## config.mk

```make
export PLATFORM = ihp-sg13g2
export DESIGN_NAME = iiitb_rtc_alarm
export DESIGN_NICKNAME = d
export VERILOG_FILES = /design/src/rtl/iiitb_rtc_alarm.sv
export SDC_FILE = /design/constraint.sdc
export NUM_CORES = 1
export LEC_CHECK = 0
export BUFFER_PORTS_ARGS = -buffer_cell sg13g2_buf_2
export CORE_MARGIN = 35
export CORE_UTILIZATION = 45
export CTS_BUF_LIST = sg13g2_buf_8
export CTS_CLUSTER_DIAMETER = 60
export DETAILED_ROUTE_END_ITERATION = 12
export GPL_TIMING_DRIVEN = 0
export PLACE_DENSITY = 0.71
export SLEW_MARGIN = 0
export SYNTH_ARGS = -nofsm -noshare
export SYNTH_HDL_FRONTEND = slang
export SYNTH_SLANG_ARGS = --single-unit
```

## constraint.sdc

```tcl
create_clock -name clk -period 3.98 [get_ports clk]
set_input_delay 0.796 -clock clk [delete_from_list [all_inputs] [get_ports clk]]
set_output_delay 0.796 -clock clk [all_outputs]
set_load 0.02 [all_outputs]
```

## src/rtl/iiitb_rtc_alarm.sv

```systemverilog
// Real-time clock: 24-hour BCD time base, 12/24-hour display, validated time load, optional alarm.
// Define RTC_ALARM_EN to build the alarm compare; without it alarm_irq is tied low.
module iiitb_rtc_alarm #(
   parameter int CLK_FREQ_HZ = 1000,
   parameter int DIV_W       = $clog2(CLK_FREQ_HZ)
) (
   input  logic        clk,
   input  logic        rst,
   input  logic        mode12,
   input  logic        set_valid,
   output logic        set_ready,
   input  logic [23:0] set_time,
   output logic        set_err,
   input  logic [15:0] alarm_time,
   input  logic        alarm_en,
   input  logic        alarm_ack,
   output logic        alarm_irq,
   output logic        tick_1hz,
   output logic        day_tick,
   output logic [3:0]  hrm,
   output logic [3:0]  hrl,
   output logic [3:0]  minm,
   output logic [3:0]  minl,
   output logic [3:0]  secm,
   output logic [3:0]  secl,
   output logic        pm
);

   typedef struct packed {
      logic [3:0] hrm;
      logic [3:0] hrl;
      logic [3:0] minm;
      logic [3:0] minl;
      logic [3:0] secm;
      logic [3:0] secl;
   } bcd_time_t;

   bcd_time_t        r_time;
   bcd_time_t        w_time_inc;
   bcd_time_t        w_set;
   logic [DIV_W-1:0] r_presc;
   logic             r_busy;
   logic             r_set_err;
   logic             w_accept;
   logic             w_load_ok;
   logic             w_tick;
   logic             w_advance;
   logic             w_day_wrap;
   logic [4:0]       w_hr_bin;
   logic [4:0]       w_hr12;

   assign w_set     = bcd_time_t'(set_time);
   assign w_tick    = (r_presc == DIV_W'(CLK_FREQ_HZ - 1)) && !rst;
   assign set_ready = !r_busy;
   assign w_accept  = set_valid && !r_busy;
   assign w_advance = w_tick && !w_accept;

   assign w_load_ok = (w_set.secl <= 4'd9) && (w_set.secm <= 4'd5) &&
                      (w_set.minl <= 4'd9) && (w_set.minm <= 4'd5) &&
                      (w_set.hrl  <= 4'd9) &&
                      ((w_set.hrm < 4'd2) || ((w_set.hrm == 4'd2) && (w_set.hrl <= 4'd3)));

   // Ripple-carry BCD increment of the whole time; w_day_wrap flags 23:59:59 -> 00:00:00.
   always_comb begin
      w_time_inc = r_time;
      w_day_wrap = 1'b0;
      if (r_time.secl != 4'd9) begin
         w_time_inc.secl = r_time.secl + 4'd1;
      end else begin
         w_time_inc.secl = 4'd0;
         if (r_time.secm != 4'd5) begin
            w_time_inc.secm = r_time.secm + 4'd1;
         end else begin
            w_time_inc.secm = 4'd0;
            if (r_time.minl != 4'd9) begin
               w_time_inc.minl = r_time.minl + 4'd1;
            end else begin
               w_time_inc.minl = 4'd0;
               if (r_time.minm != 4'd5) begin
                  w_time_inc.minm = r_time.minm + 4'd1;
               end else begin
                  w_time_inc.minm = 4'd0;
                  if ((r_time.hrm == 4'd2) && (r_time.hrl == 4'd3)) begin
                     w_time_inc.hrm = 4'd0;
                     w_time_inc.hrl = 4'd0;
                     w_day_wrap     = 1'b1;
                  end else if (r_time.hrl == 4'd9) begin
                     w_time_inc.hrm = r_time.hrm + 4'd1;
                     w_time_inc.hrl = 4'd0;
                  end else begin
                     w_time_inc.hrl = r_time.hrl + 4'd1;
                  end
               end
            end
         end
      end
   end

   // NOTE: reset is the first branch so it overrides load, tick and the handshake in one edge.
   always_ff @(posedge clk) begin
      if (rst) begin
         r_time    <= '0;
         r_presc   <= '0;
         r_busy    <= 1'b0;
         r_set_err <= 1'b0;
      end else begin
         r_busy    <= w_accept;
         r_set_err <= w_accept && !w_load_ok;
         if (w_accept && w_load_ok) begin
            r_time  <= w_set;
            r_presc <= '0;
         end else begin
            r_presc <= w_tick ? '0 : r_presc + DIV_W'(1);
            if (w_advance) r_time <= w_time_inc;
         end
      end
   end

   assign tick_1hz = w_tick;
   assign day_tick = w_advance && w_day_wrap;
   assign set_err  = r_set_err;

   // Display path is purely combinational so a mode12 change shows in the same cycle.
   assign w_hr_bin = 5'(r_time.hrm) * 5'd10 + 5'(r_time.hrl);
   assign pm       = (w_hr_bin >= 5'd12);

   always_comb begin
      w_hr12 = w_hr_bin;
      if (w_hr_bin == 5'd0)       w_hr12 = 5'd12;
      else if (w_hr_bin > 5'd12)  w_hr12 = w_hr_bin - 5'd12;
      hrm = r_time.hrm;
      hrl = r_time.hrl;
      if (mode12) begin
         hrm = (w_hr12 >= 5'd10) ? 4'd1 : 4'd0;
         hrl = 4'((w_hr12 >= 5'd10) ? (w_hr12 - 5'd10) : w_hr12);
      end
   end

   assign minm = r_time.minm;
   assign minl = r_time.minl;
   assign secm = r_time.secm;
   assign secl = r_time.secl;

`ifdef RTC_ALARM_EN
   logic r_alarm_irq;
   logic w_alarm_hit;

   // Match on the value the tick is about to produce, so a load can never raise the alarm.
   assign w_alarm_hit = alarm_en && w_advance &&
                        (w_time_inc.secm == 4'd0) && (w_time_inc.secl == 4'd0) &&
                        ({w_time_inc.hrm, w_time_inc.hrl, w_time_inc.minm, w_time_inc.minl} == alarm_time);

   always_ff @(posedge clk) begin
      if (rst)              r_alarm_irq <= 1'b0;
      else if (w_alarm_hit) r_alarm_irq <= 1'b1;
      else if (alarm_ack)   r_alarm_irq <= 1'b0;
   end

   assign alarm_irq = r_alarm_irq;
`else
   logic w_unused_alarm;
   assign w_unused_alarm = ^{alarm_time, alarm_en, alarm_ack};
   assign alarm_irq      = 1'b0;
`endif

endmodule

```

**After elaboration in Yosys (flattened, before gate mapping)**

Cells that the tools add are included.

- Reduce and logical (&&, ||, !) cells: 27
- Muxes and demuxes: 24
- Equality and inequality tests: 13
- $lt $le $gt $ge: 10
- Multipliers: 1
- Add/subtract/negate cells: 10

Operators with widths:

| operator | number |
|---|---|
| 2-to-1 mux 24 bit | 2 |
| 2-to-1 mux 4 bit | 9 |
| adder 4 x 1 -> 4 bit (second input constant) | 6 |
| 2-to-1 mux 20 bit | 1 |
| 2-to-1 mux 16 bit | 1 |
| 2-to-1 mux 8 bit | 2 |
| logical AND 1 bit | 13 |
| == test 4 x 2 -> 1 bit (second input constant) | 3 |
| less-or-equal comparator 4 bit (second input constant) | 3 |
| 2-to-1 mux 12 bit | 1 |
| adder 10 x 1 -> 10 bit (second input constant) | 1 |
| == test 10 bit (second input constant) | 1 |
| greater-or-equal comparator 5 x 4 -> 1 bit (second input constant) | 2 |
| 2-to-1 mux 5 bit | 2 |
| less-or-equal comparator 4 x 3 -> 1 bit (second input constant) | 2 |
| inequality test 2 x 1 -> 1 bit (second input constant) | 4 |
| inequality test 4 x 3 -> 1 bit (second input constant) | 2 |
| inequality test 4 bit (second input constant) | 2 |
| 2-to-1 mux 1 bit | 6 |
| AND reduction 6 bit | 1 |
| adder 5 x 4 -> 5 bit | 1 |
| greater-than comparator 5 x 4 -> 1 bit (second input constant) | 1 |
| zero test 5 bit | 1 |
| AND reduction 5 bit | 1 |
| other kinds (14) | 17 |

- Register bits after elaboration: 36

**Logic depth before layout (Yosys ltp)**

Gate-level depths: netlist of the first run.

- Word-level depth: 9
- Depth in mapped cells: 8
- Depth with buffers taken out: 7

**Worst setup path before layout of the first run**

Ideal clock, no wire load.

- Path kind: input-to-output
- Start: input rst
- End: output day_tick
- Required time: 3.184 ns
- Arrival time: 1.725 ns
- Setup slack: 1.459 ns
- Cell stages on the path: 5
- Cell sequence: buf_2 > nor4_1 > nand4_1 > nor3_1 > and4_1

- Cells in the longest elaborated chain, start to end: 4

RTL lines:

| item | line | source |
|---|---|---|
| from (decl) | 8 | `input logic rst,` |
| zero test 1 bit | 53 | `assign w_tick = (r_presc == DIV_W'(CLK_FREQ_HZ - 1)) && !rst;` |
| logical AND 1 bit | 53 |  |
| logical AND 1 bit | 56 | `assign w_advance = w_tick && !w_accept;` |
| logical AND 1 bit | 120 | `assign day_tick = w_advance && w_day_wrap;` |
| to (decl) | 19 | `output logic day_tick,` |

No other way between the ends.

**Worst setup path in the final report of the first run**

Same ends and word-level chain as after synthesis.

==> impl_metrics.env, run 1 <==
export IMPL_ir_drop_uv=1590
export IMPL_finalSetupViolations=0
export IMPL_clockPowerShare_pct=33.7
export IMPL_syn_avg_cell_area_um2=13.4
export IMPL_cts_reportedPaths_clkPinSlew_ps=30
export IMPL_vias_per_cell=5.88
export IMPL_ys_warn_count=1
export IMPL_cts_buffers=9
export IMPL_endpoint_kind="output pin"
export IMPL_period_share_pct=75.0
export IMPL_fmax_mhz=335
export IMPL_worst_pin_slew_ps=413
export IMPL_slowest_stage="nor4_1"
export IMPL_ys_flop_type="dfrbpq_1"
export IMPL_r2r_slack_ps=2010
export IMPL_cts_resized=0
export IMPL_grt_pass1_vias=2803
export IMPL_numClockSinks=36
export IMPL_holdPathStages=1
export IMPL_drt_pass1_iterations=4
export IMPL_grt_first_pass_wirelength_um=19000
export IMPL_cts_root_buf="buf_8"
export IMPL_diodes=0
export IMPL_antenna_found_initial=0
export IMPL_p_int_uw=680
export IMPL_tapCellCount=0
export IMPL_crit_fanout=8
export IMPL_crit_top_cell="buf_2"
export IMPL_rsz0062_at_grt="no"
export IMPL_clkLatencyLatePin_ps=170
export IMPL_vias=2857
export IMPL_setup_ws_ps=993
export IMPL_routedWlPerCell_um=25.4
export IMPL_port_buffers=55
export IMPL_synth_seq_cells=36
export IMPL_crit_buf_inv=3
export IMPL_slowest_delay_ps=380
export IMPL_seq_area_frac_synth_pct=35.7
export IMPL_hold_viol=0
export IMPL_boundaryPins=76
export IMPL_drt_iter0_drc=147
export IMPL_synth_cell_area_um2=4940
export IMPL_routed_wl_um=12300
export IMPL_criticalPathCategory="in -> out"
export IMPL_fp_dieH_um=175
export IMPL_die_area_um2=30500
export IMPL_hold_path_class="reg -> reg"
export IMPL_grt_overflow_total=0
export IMPL_area_growth_pct=22.2
export IMPL_fin_tns_setup_ps=0
export IMPL_path_depth=7
export IMPL_ys_types=35
export IMPL_ctsHtreeMaxLevel=3
export IMPL_route_detailed_drc=0
export IMPL_drt_antenna_violating_nets=0
export IMPL_fp_dieW_um=175
export IMPL_syn_inst=368
export IMPL_dp_final_hpwl_um=10000
export IMPL_final_layout_size_suffix_gt1_share_pct=15.4
export IMPL_clock_skew_ps=4.96
export IMPL_slew_headroom_pct=83.5
export IMPL_status="completed"
export IMPL_core_um2=10300
export IMPL_p_sw_share_pct=16.2
export IMPL_maxSlewViolCount=0
export IMPL_place_gp_congestion=0.535
export IMPL_p_comb_share_pct=5.1
export IMPL_startpoint_type="input pin"
export IMPL_row_count=26
export IMPL_dpl_worst_slack_ps=989
export IMPL_p_sw_uw=131
export IMPL_p_leak_uw=0.291
export IMPL_clk_path_buf_depth=2
export IMPL_power_density_nw_per_um2=135
export IMPL_drv_fanout=0
export IMPL_sequentialPowerShare_pct=61.2
export IMPL_reg2reg_depth=9
export IMPL_min_period_ps=2990
export IMPL_crit_family="simple AND/OR/NAND/NOR gates"
export IMPL_grt_max_degree=9
export IMPL_worstPathCellList="buf_2 -> buf_1 -> nor4_1 -> nand4_1 -> nor3_1 -> and4_1 -> buf_2"
export IMPL_critPathRequiredTime_ps=3180
export IMPL_cap_violations=0
export IMPL_post_cts_repair_setup_buffers=0
export IMPL_cts_tree="done"
export IMPL_grtUsageTotal_pct=5.39
export IMPL_hold_buffers=0
export IMPL_nNetsFinal=530
export IMPL_arrival_ps=2190
export IMPL_floorplan_initialDensity_pct=48.0
## cells by family after synthesis
logic type             count (synthesis)  synth area share (%)
flip-flops                            36                  35.7
AO/OA/AOI/OAI                         61                  12.3
AND/OR/NAND/NOR                      191                  35.1
other                                  2                 0.294
multiplexers                           6                  2.20
buffers and inverters                 50                  7.94
XOR/XNOR                              22                  6.47
## through the flow
step	utilization, %	cell area, µm²	total power (µW)	cells	hold slack, ps
finish	58.7	6030	812	486	304
global route	58.7	6030	839	486	327
CTS	58.7	6030	819	486	304
detailed placement	56.4	5800	542	473	296
global placement	55.3	5690	540	458	288
floorplan	-	5190	522	403	269
## cell usage in the layout, fill, tap and decap left out, types with 2 or more instances in the layout
cell / synthesis / final
nand2_1: 22 / 22
and2_1: 9 / 9
nor2_1: 55 / 55
o21ai_1: 23 / 23
xor2_1: 11 / 11
inv_1: 17 / 21
buf_8: 1 / 10
a22oi_1: 3 / 3
nand3_1: 15 / 15
xnor2_1: 11 / 11
and3_1: 2 / 2
or2_1: 3 / 3
tiehi: 1 / 36
a21o_1: 7 / 7
nand2b_1: 12 / 12
and4_1: 5 / 5
dfrbpq_1: 36 / 36
buf_2: 5 / 60
nand4_1: 9 / 9
mux2_1: 6 / 6
nor3_1: 21 / 21
or4_1: 4 / 4
nor4_1: 16 / 16
nand3b_1: 3 / 3
buf_1: 25 / 40
a221oi_1: 4 / 4
nor2b_1: 11 / 11
a21oi_1: 24 / 24
## worst reg2reg max path, delay by kind of cell, from the launching register on
family / cells / stage delay [ps]
buffers and inverters: 2 / 270
multiplexers: 1 / 160
flip-flops: 1 / 200
AND/OR/NAND/NOR: 6 / 1240
## cell type report
type | count | area [µm²]
fill | 581 | 4250
multi-input combinational | 280 | 2770
sequential | 36 | 1760
timing repair buffer | 70 | 608
tie | 37 | 269
buffer | 32 | 265
clock buffer | 9 | 212
inverter | 18 | 127
clock inverter | 4 | 21.8
## path summary, 6_finish.rpt
check | from | end
max | rst | day_tick
min | r_presc[0] | r_presc[0]
max reg2reg | r_time[17] | r_time[23]
min reg2reg | r_presc[0] | r_presc[0]
## synth_stat cells, drive strengths merged, types with 11 or more instances
| master | number | area [µm²] |
|---|---|---|
| nor2 | 55 | 399 |
| dfrbpq | 36 | 1760 |
| buf | 32 | 265 |
| a21oi | 24 | 218 |
| o21ai | 23 | 209 |
| nand2 | 22 | 160 |
| nor3 | 22 | 207 |
| inv | 18 | 127 |
| nor4 | 17 | 196 |
| nand3 | 15 | 136 |
| nand2b | 13 | 123 |
| nor2b | 11 | 99.8 |
| xnor2 | 11 | 160 |
| xor2 | 11 | 160 |
## power by group through the flow
stage | clock network, µW | logic (µW) | registers [µW]
finish | 274 | 41.4 | 497
floorplan | 0 | 21.0 | 501
detailed placement | 0 | 40.8 | 501
CTS | 282 | 41.0 | 496
global placement | 0 | 39.2 | 501
global route | 296 | 45.9 | 497
## metal layers
layer   up-vias  wire, µm  GRT usage [%]
Metal4        0       396              0
Metal3       85      5730           9.05
Metal5        -         0              0
Metal1     1486         -              -
Metal2     1286      6210           12.9
## registers in the layout (all words and copies together), names as in the netlist
name and flops:
secl 4, r_presc 10, minl 4, minm 4, secm 4, r_time 8
r_busy 1, set_err 1
Note: power is estimated with default switching activity, not from simulation.
==> run 2: changes to the inputs <==
Settings changed: PLACE_DENSITY 0.71 to 0.74.
Clock period 3.98 ns to 2.5 ns, I/O delays scaled along.
==> run 2 against run 1 <==
Net effect:
- worst hold slack worse by 3.4 ps
- cell count is 0.82% higher
- clock skew is 1.8 ps lower
- die area stayed put
==> impl_metrics.env, run 2 (synthesized netlist as in run 1, its figures left out) <==
export IMPL_status="completed"
export IMPL_mostFrequentLayoutCells="buf_2, nor2_1, buf_1"
export IMPL_placed_cell_area_um2=5800
export IMPL_clkLatencyLatePin_ps=170
export IMPL_finalSetupViolations=0
export IMPL_reg_top3="r_presc x10, r_time x8"
export IMPL_slowest_delay_ps=210
export IMPL_port_buffers=55
export IMPL_slowest_stage="or4_1"
export IMPL_endpoint_kind="output pin"
export IMPL_crit_fanout=8
export IMPL_clk_path_buf_depth=2
export IMPL_vias=2849
export IMPL_drv_fanout=0
export IMPL_numClockSinks=36
export IMPL_grt_overflow_total=0
export IMPL_grt_first_pass_wirelength_um=18500
export IMPL_drt_antenna_violating_nets=0
export IMPL_fp_dieW_um=175
export IMPL_criticalPathCategory="reg -> out"
export IMPL_largest_register="r_presc"
export IMPL_hold_path_class="reg -> reg"
export IMPL_startpoint="r_time[21]"
export IMPL_r2r_start="r_time[17]"
export IMPL_use_metal3_pct=8.96
export IMPL_antenna_found_initial=0
export IMPL_cts_tree="done"
export IMPL_maxSlewViolCount=0
export IMPL_busiest_layer="Metal2"
export IMPL_row_count=26
export IMPL_grtUsagemetal4_pct=0
export IMPL_floorplan_initialDensity_pct=48.0
export IMPL_fin_tns_setup_ps=0
export IMPL_nNetsFinal=534
export IMPL_dp_final_hpwl_um=9760
export IMPL_ctsHtreeMaxLevel=3
export IMPL_p_leak_uw=0.285
export IMPL_worst_pin_slew_ps=447
export IMPL_area_growth_pct=23.1
export IMPL_vias_per_cell=5.81
export IMPL_power_density_nw_per_um2=213
export IMPL_cts_buffers=9
export IMPL_diodes=0
export IMPL_grt_pass1_vias=2842
export IMPL_die_area_um2=30500
export IMPL_drt_iter0_drc=153
export IMPL_grtUsageTotal_pct=5.28
export IMPL_clock_skew_ps=3.20
export IMPL_boundaryPins=76
export IMPL_routedWlPerCell_um=24.5
export IMPL_crit_top_cell="buf_2"
export IMPL_grt_max_degree=9
export IMPL_ir_drop_uv=4020
export IMPL_hold_buffers=0
export IMPL_final_area_um2=6080
export IMPL_cap_violations=0
export IMPL_startpoint_type="flip-flop"
export IMPL_slew_headroom_pct=82.2
export IMPL_core_um2=10300
export IMPL_arrival_ps=1840
export IMPL_tapCellCount=0
export IMPL_layout_cells_non_filler=490
export IMPL_min_period_ps=2340
export IMPL_place_gp_congestion=0.543
export IMPL_use_metal2_pct=12.5
export IMPL_critPathRequiredTime_ps=2000
export IMPL_worstPathCellList="buf_4 -> buf_2 -> o21ai_1 -> o21ai_1 -> buf_2 -> xnor2_1 -> buf_2 -> buf_1 -> and4_1 -> or3_1 -> nor4_1 -> or4_1 -> buf_2"
export IMPL_nFillCells=609
export IMPL_period_share_pct=93.7
export IMPL_rsz0062_at_grt="yes"
export IMPL_cts_root_buf="buf_8"
export IMPL_routed_wl_um=12000
export IMPL_drt_pass1_iterations=4
export IMPL_layout_commonest_cell="buf_2"
export IMPL_placed_cells=473
export IMPL_fp_dieH_um=175
export IMPL_cts_reportedPaths_clkPinSlew_ps=30
export IMPL_largest_reg_flops=10
export IMPL_min_from="r_presc[0]"
export IMPL_route_detailed_drc=0
export IMPL_final_layout_size_suffix_gt1_share_pct=16.1
export IMPL_fmax_mhz=427
export IMPL_hold_viol=0
==> run 2: cell types whose count changed in the layout (fill, tap and decap cells not counted), sizes merged <==
| cell | change |
|---|---|
| buf | +4 |
==> run 2: layout make-up <==
| class | instances | area, µm² | area share, % |
|---|---|---|---|
| Buffer | 32 | 265 | 4.36 |
| Tie cell | 37 | 269 | 4.42 |
| Inverter | 18 | 127 | 2.09 |
| Timing Repair Buffer | 74 | 642 | 10.6 |
| Clock buffer | 9 | 212 | 3.49 |
| Sequential cell | 36 | 1760 | 29.0 |
| Clock inverter | 4 | 21.8 | 0.358 |
| Multi-Input combinational cell | 280 | 2780 | 45.7 |
==> run 2: routing by layer <==
metal	share of wire, %	wire, µm
Metal5	0.067	8
Metal3	48	5810
Metal4	5.0	596
Metal2	47	5600
==> run 2: where the power goes <==
part / total [µW] / switching (µW) / internal, µW
Sequential: 790 / 2.89 / 787
Clock: 436 / 167 / 269
Combinational: 65.6 / 39.3 / 26.3
Total: 1290 / 209 / 1080
==> run 2: worst paths after layout <==
check / end / slack (ps) / depth (start not counted)
min reg2reg: r_presc[0] / 300 / 1
max reg2reg: r_time[23] / 430 / 9
min: r_presc[0] / 300 / 1
max: hrl[1] / 160 / 13
==> run 2: critical path, delay by kind of cell (launching register included) <==
kind,cells,cell delay (ps)
compound gates,2,180
buf+inv,6,660
xor+xnor,1,110
simple gates,4,530
flops,1,200
==> run 2: through the flow <==
step	power, µW	utilization, %	setup WS, ps	hold WS, ps
after floorplan	830	-	571	269
after global placement	859	55.3	241	290
after detailed placement	862	56.4	108	294
after CTS	1300	58.7	42.7	303
after global routing	1330	59.1	-9.31	326
final	1290	59.1	158	300
==> run 2: timing repair <==
action / 4_1_cts / 5_1_grt
setup buffers: 0 / 4
gates resized for setup: 0 / 2
setup endpoints to repair: 0 / 3
==> run 3: changes to the inputs <==
Settings changed: BUFFER_PORTS_ARGS -buffer_cell sg13g2_buf_2 to -buffer_cell sg13g2_buf_4.
==> run 3 against run 2 <==
Net effect:
- sequential cell count is the same
- via count shrank 1.6%
- register-to-register slack lost 50 ps
- count of clock-buffer cells in the layout is the same
- cell area grew 4.9%
- clock skew shrank 0.70 ps
- critical path type unchanged
- highest routed layer unchanged
==> impl_metrics.env, run 3 (synthesized netlist as in run 1, its figures left out) <==
export IMPL_clk_path_buf_depth=2
export IMPL_routedWlPerCell_um=24.2
export IMPL_layout_commonest_cell="buf_4"
export IMPL_ctsHtreeMaxLevel=3
export IMPL_cts_tree="done"
export IMPL_ff_latch_area_um2=1760
export IMPL_place_gp_congestion=0.541
export IMPL_vias=2803
export IMPL_drt_iter0_drc=164
export IMPL_crit_fanout=8
export IMPL_power_density_nw_per_um2=203
export IMPL_r2r_slack_ps=380
export IMPL_routed_wl_um=11900
export IMPL_cap_violations=0
export IMPL_route_detailed_drc=0
export IMPL_drt_pass1_iterations=4
export IMPL_fmax_mhz=434
export IMPL_busiest_layer="Metal2"
export IMPL_wl_metal3_um=5760
export IMPL_vias_per_cell=5.72
export IMPL_startpoint_type="flip-flop"
export IMPL_port_buffers=55
export IMPL_multiInputGateArea_um2=2780
export IMPL_endpoint_kind="output pin"
export IMPL_maxSlewViolCount=0
export IMPL_criticalPathCategory="reg -> out"
export IMPL_rsz0062_at_grt="no"
export IMPL_grt_pass1_vias=2801
export IMPL_use_metal2_pct=11.9
export IMPL_fin_tns_setup_ps=0
export IMPL_area_growth_pct=29.2
export IMPL_cts_root_buf="buf_8"
export IMPL_tapCellCount=0
export IMPL_grt_overflow_total=0
export IMPL_cts_reportedPaths_clkPinSlew_ps=30
export IMPL_reg_top3="r_presc x10, r_time x8"
export IMPL_final_layout_size_suffix_gt1_share_pct=16.1
export IMPL_utilization_pct=62.0
export IMPL_period_share_pct=92.1
export IMPL_p_comb_share_pct=5.9
export IMPL_mostFrequentLayoutCells="buf_4, nor2_1, buf_1"
export IMPL_worst_pin_slew_ps=442
export IMPL_floorplan_initialDensity_pct=48.0
export IMPL_finalPower_uw=1300
export IMPL_p_sw_share_pct=15.6
export IMPL_critPathRequiredTime_ps=2000
export IMPL_p_leak_uw=0.278
export IMPL_fp_dieH_um=175
export IMPL_die_area_um2=30500
export IMPL_wl_metal2_um=5720
export IMPL_dp_final_hpwl_um=9670
export IMPL_hold_path_class="reg -> reg"
export IMPL_finalSetupViolations=0
export IMPL_nFillCells=565
export IMPL_clkLatencyLatePin_ps=170
export IMPL_p_sw_uw=203
export IMPL_cts_buffers=9
export IMPL_drt_antenna_violating_nets=0
export IMPL_p_int_uw=1090
export IMPL_diodes=0
export IMPL_fp_dieW_um=175
export IMPL_largest_reg_flops=10
export IMPL_use_metal3_pct=8.90
export IMPL_numClockSinks=36
export IMPL_grtUsagemetal4_pct=0
export IMPL_grt_first_pass_wirelength_um=18000
export IMPL_sequentialPowerShare_pct=61.0
export IMPL_clockPowerShare_pct=33.1
export IMPL_hold_buffers=0
export IMPL_nNetsFinal=534
export IMPL_route_metal4_wl_um=371
export IMPL_boundaryPins=76
export IMPL_ir_drop_uv=3540
export IMPL_status="completed"
export IMPL_clock_skew_ps=2.50
export IMPL_row_count=26
export IMPL_drv_fanout=0
export IMPL_grtUsageTotal_pct=5.14
export IMPL_core_um2=10300
export IMPL_min_period_ps=2300
export IMPL_hold_viol=0
export IMPL_grt_max_degree=9
export IMPL_antenna_found_initial=0
export IMPL_arrival_ps=1800
export IMPL_largest_register="r_presc"
export IMPL_slew_headroom_pct=82.4
run 3: final timing paths:
kind | from | endpoint | depth (start not counted)
setup / recovery | r_time[21] | hrl[1] | 11
hold / removal | r_presc[0] | r_presc[0] | 1
setup reg to reg | r_time[17] | r_time[23] | 9
hold reg to reg | r_presc[0] | r_presc[0] | 1
run 3: worst max-delay path, cell delays in order, from the launching register on:
cell      delay, ps
dfrbpq_1        200
buf_4           110
buf_2           120
a21o_1          130
o21ai_1          60
buf_2           110
xnor2_1         170
nor4_1          210
or3_1           170
nor4_1           50
or4_1           210
buf_4            90
run 3: final cells by class:
class                   count  share of cell area, %
plain buffers              32                   4.18
repair buffers             74                   14.7
inverters                  18                   1.99
tie cells                  37                   4.21
clock buffers               9                   3.33
flip-flops and latches     36                   27.6
multi-input cells         280                   43.6
clock inverters             4                  0.341
run 3: power by group through the flow:
stage,Combinational (µW),Sequential [µW],Clock [µW]
after floorplan,33.3,797,0
after global placement,73.9,797,0
after detailed placement,76.2,797,0
after CTS,76.5,790,439
after global routing,84.0,791,458
final,76.9,791,429
run 3: metal layers:
layer	part of all wire, %	up-vias
Metal5	0.21	-
Metal1	-	1490
Metal4	3.1	2
Metal2	48	1250
Metal3	49	61
run 3: what timing repair did:
item                                    4_1_cts  5_1_grt
endpoints found under the hold margin         0        0
setup buffers                                 0        4
endpoints found under the setup margin        0        3
resized for setup                             0        3
run 3: metrics by stage:
stage	std cells	setup slack (ps)	hold WS, ps	instance area [µm²]
5_1_grt	490	9.08	307	6380
2_1_floorplan	403	571	269	5190
3_3_place_gp	458	223	282	5990
4_1_cts	486	67.7	294	6330
6_report	490	198	293	6380
3_5_place_dp	473	79.0	286	6100
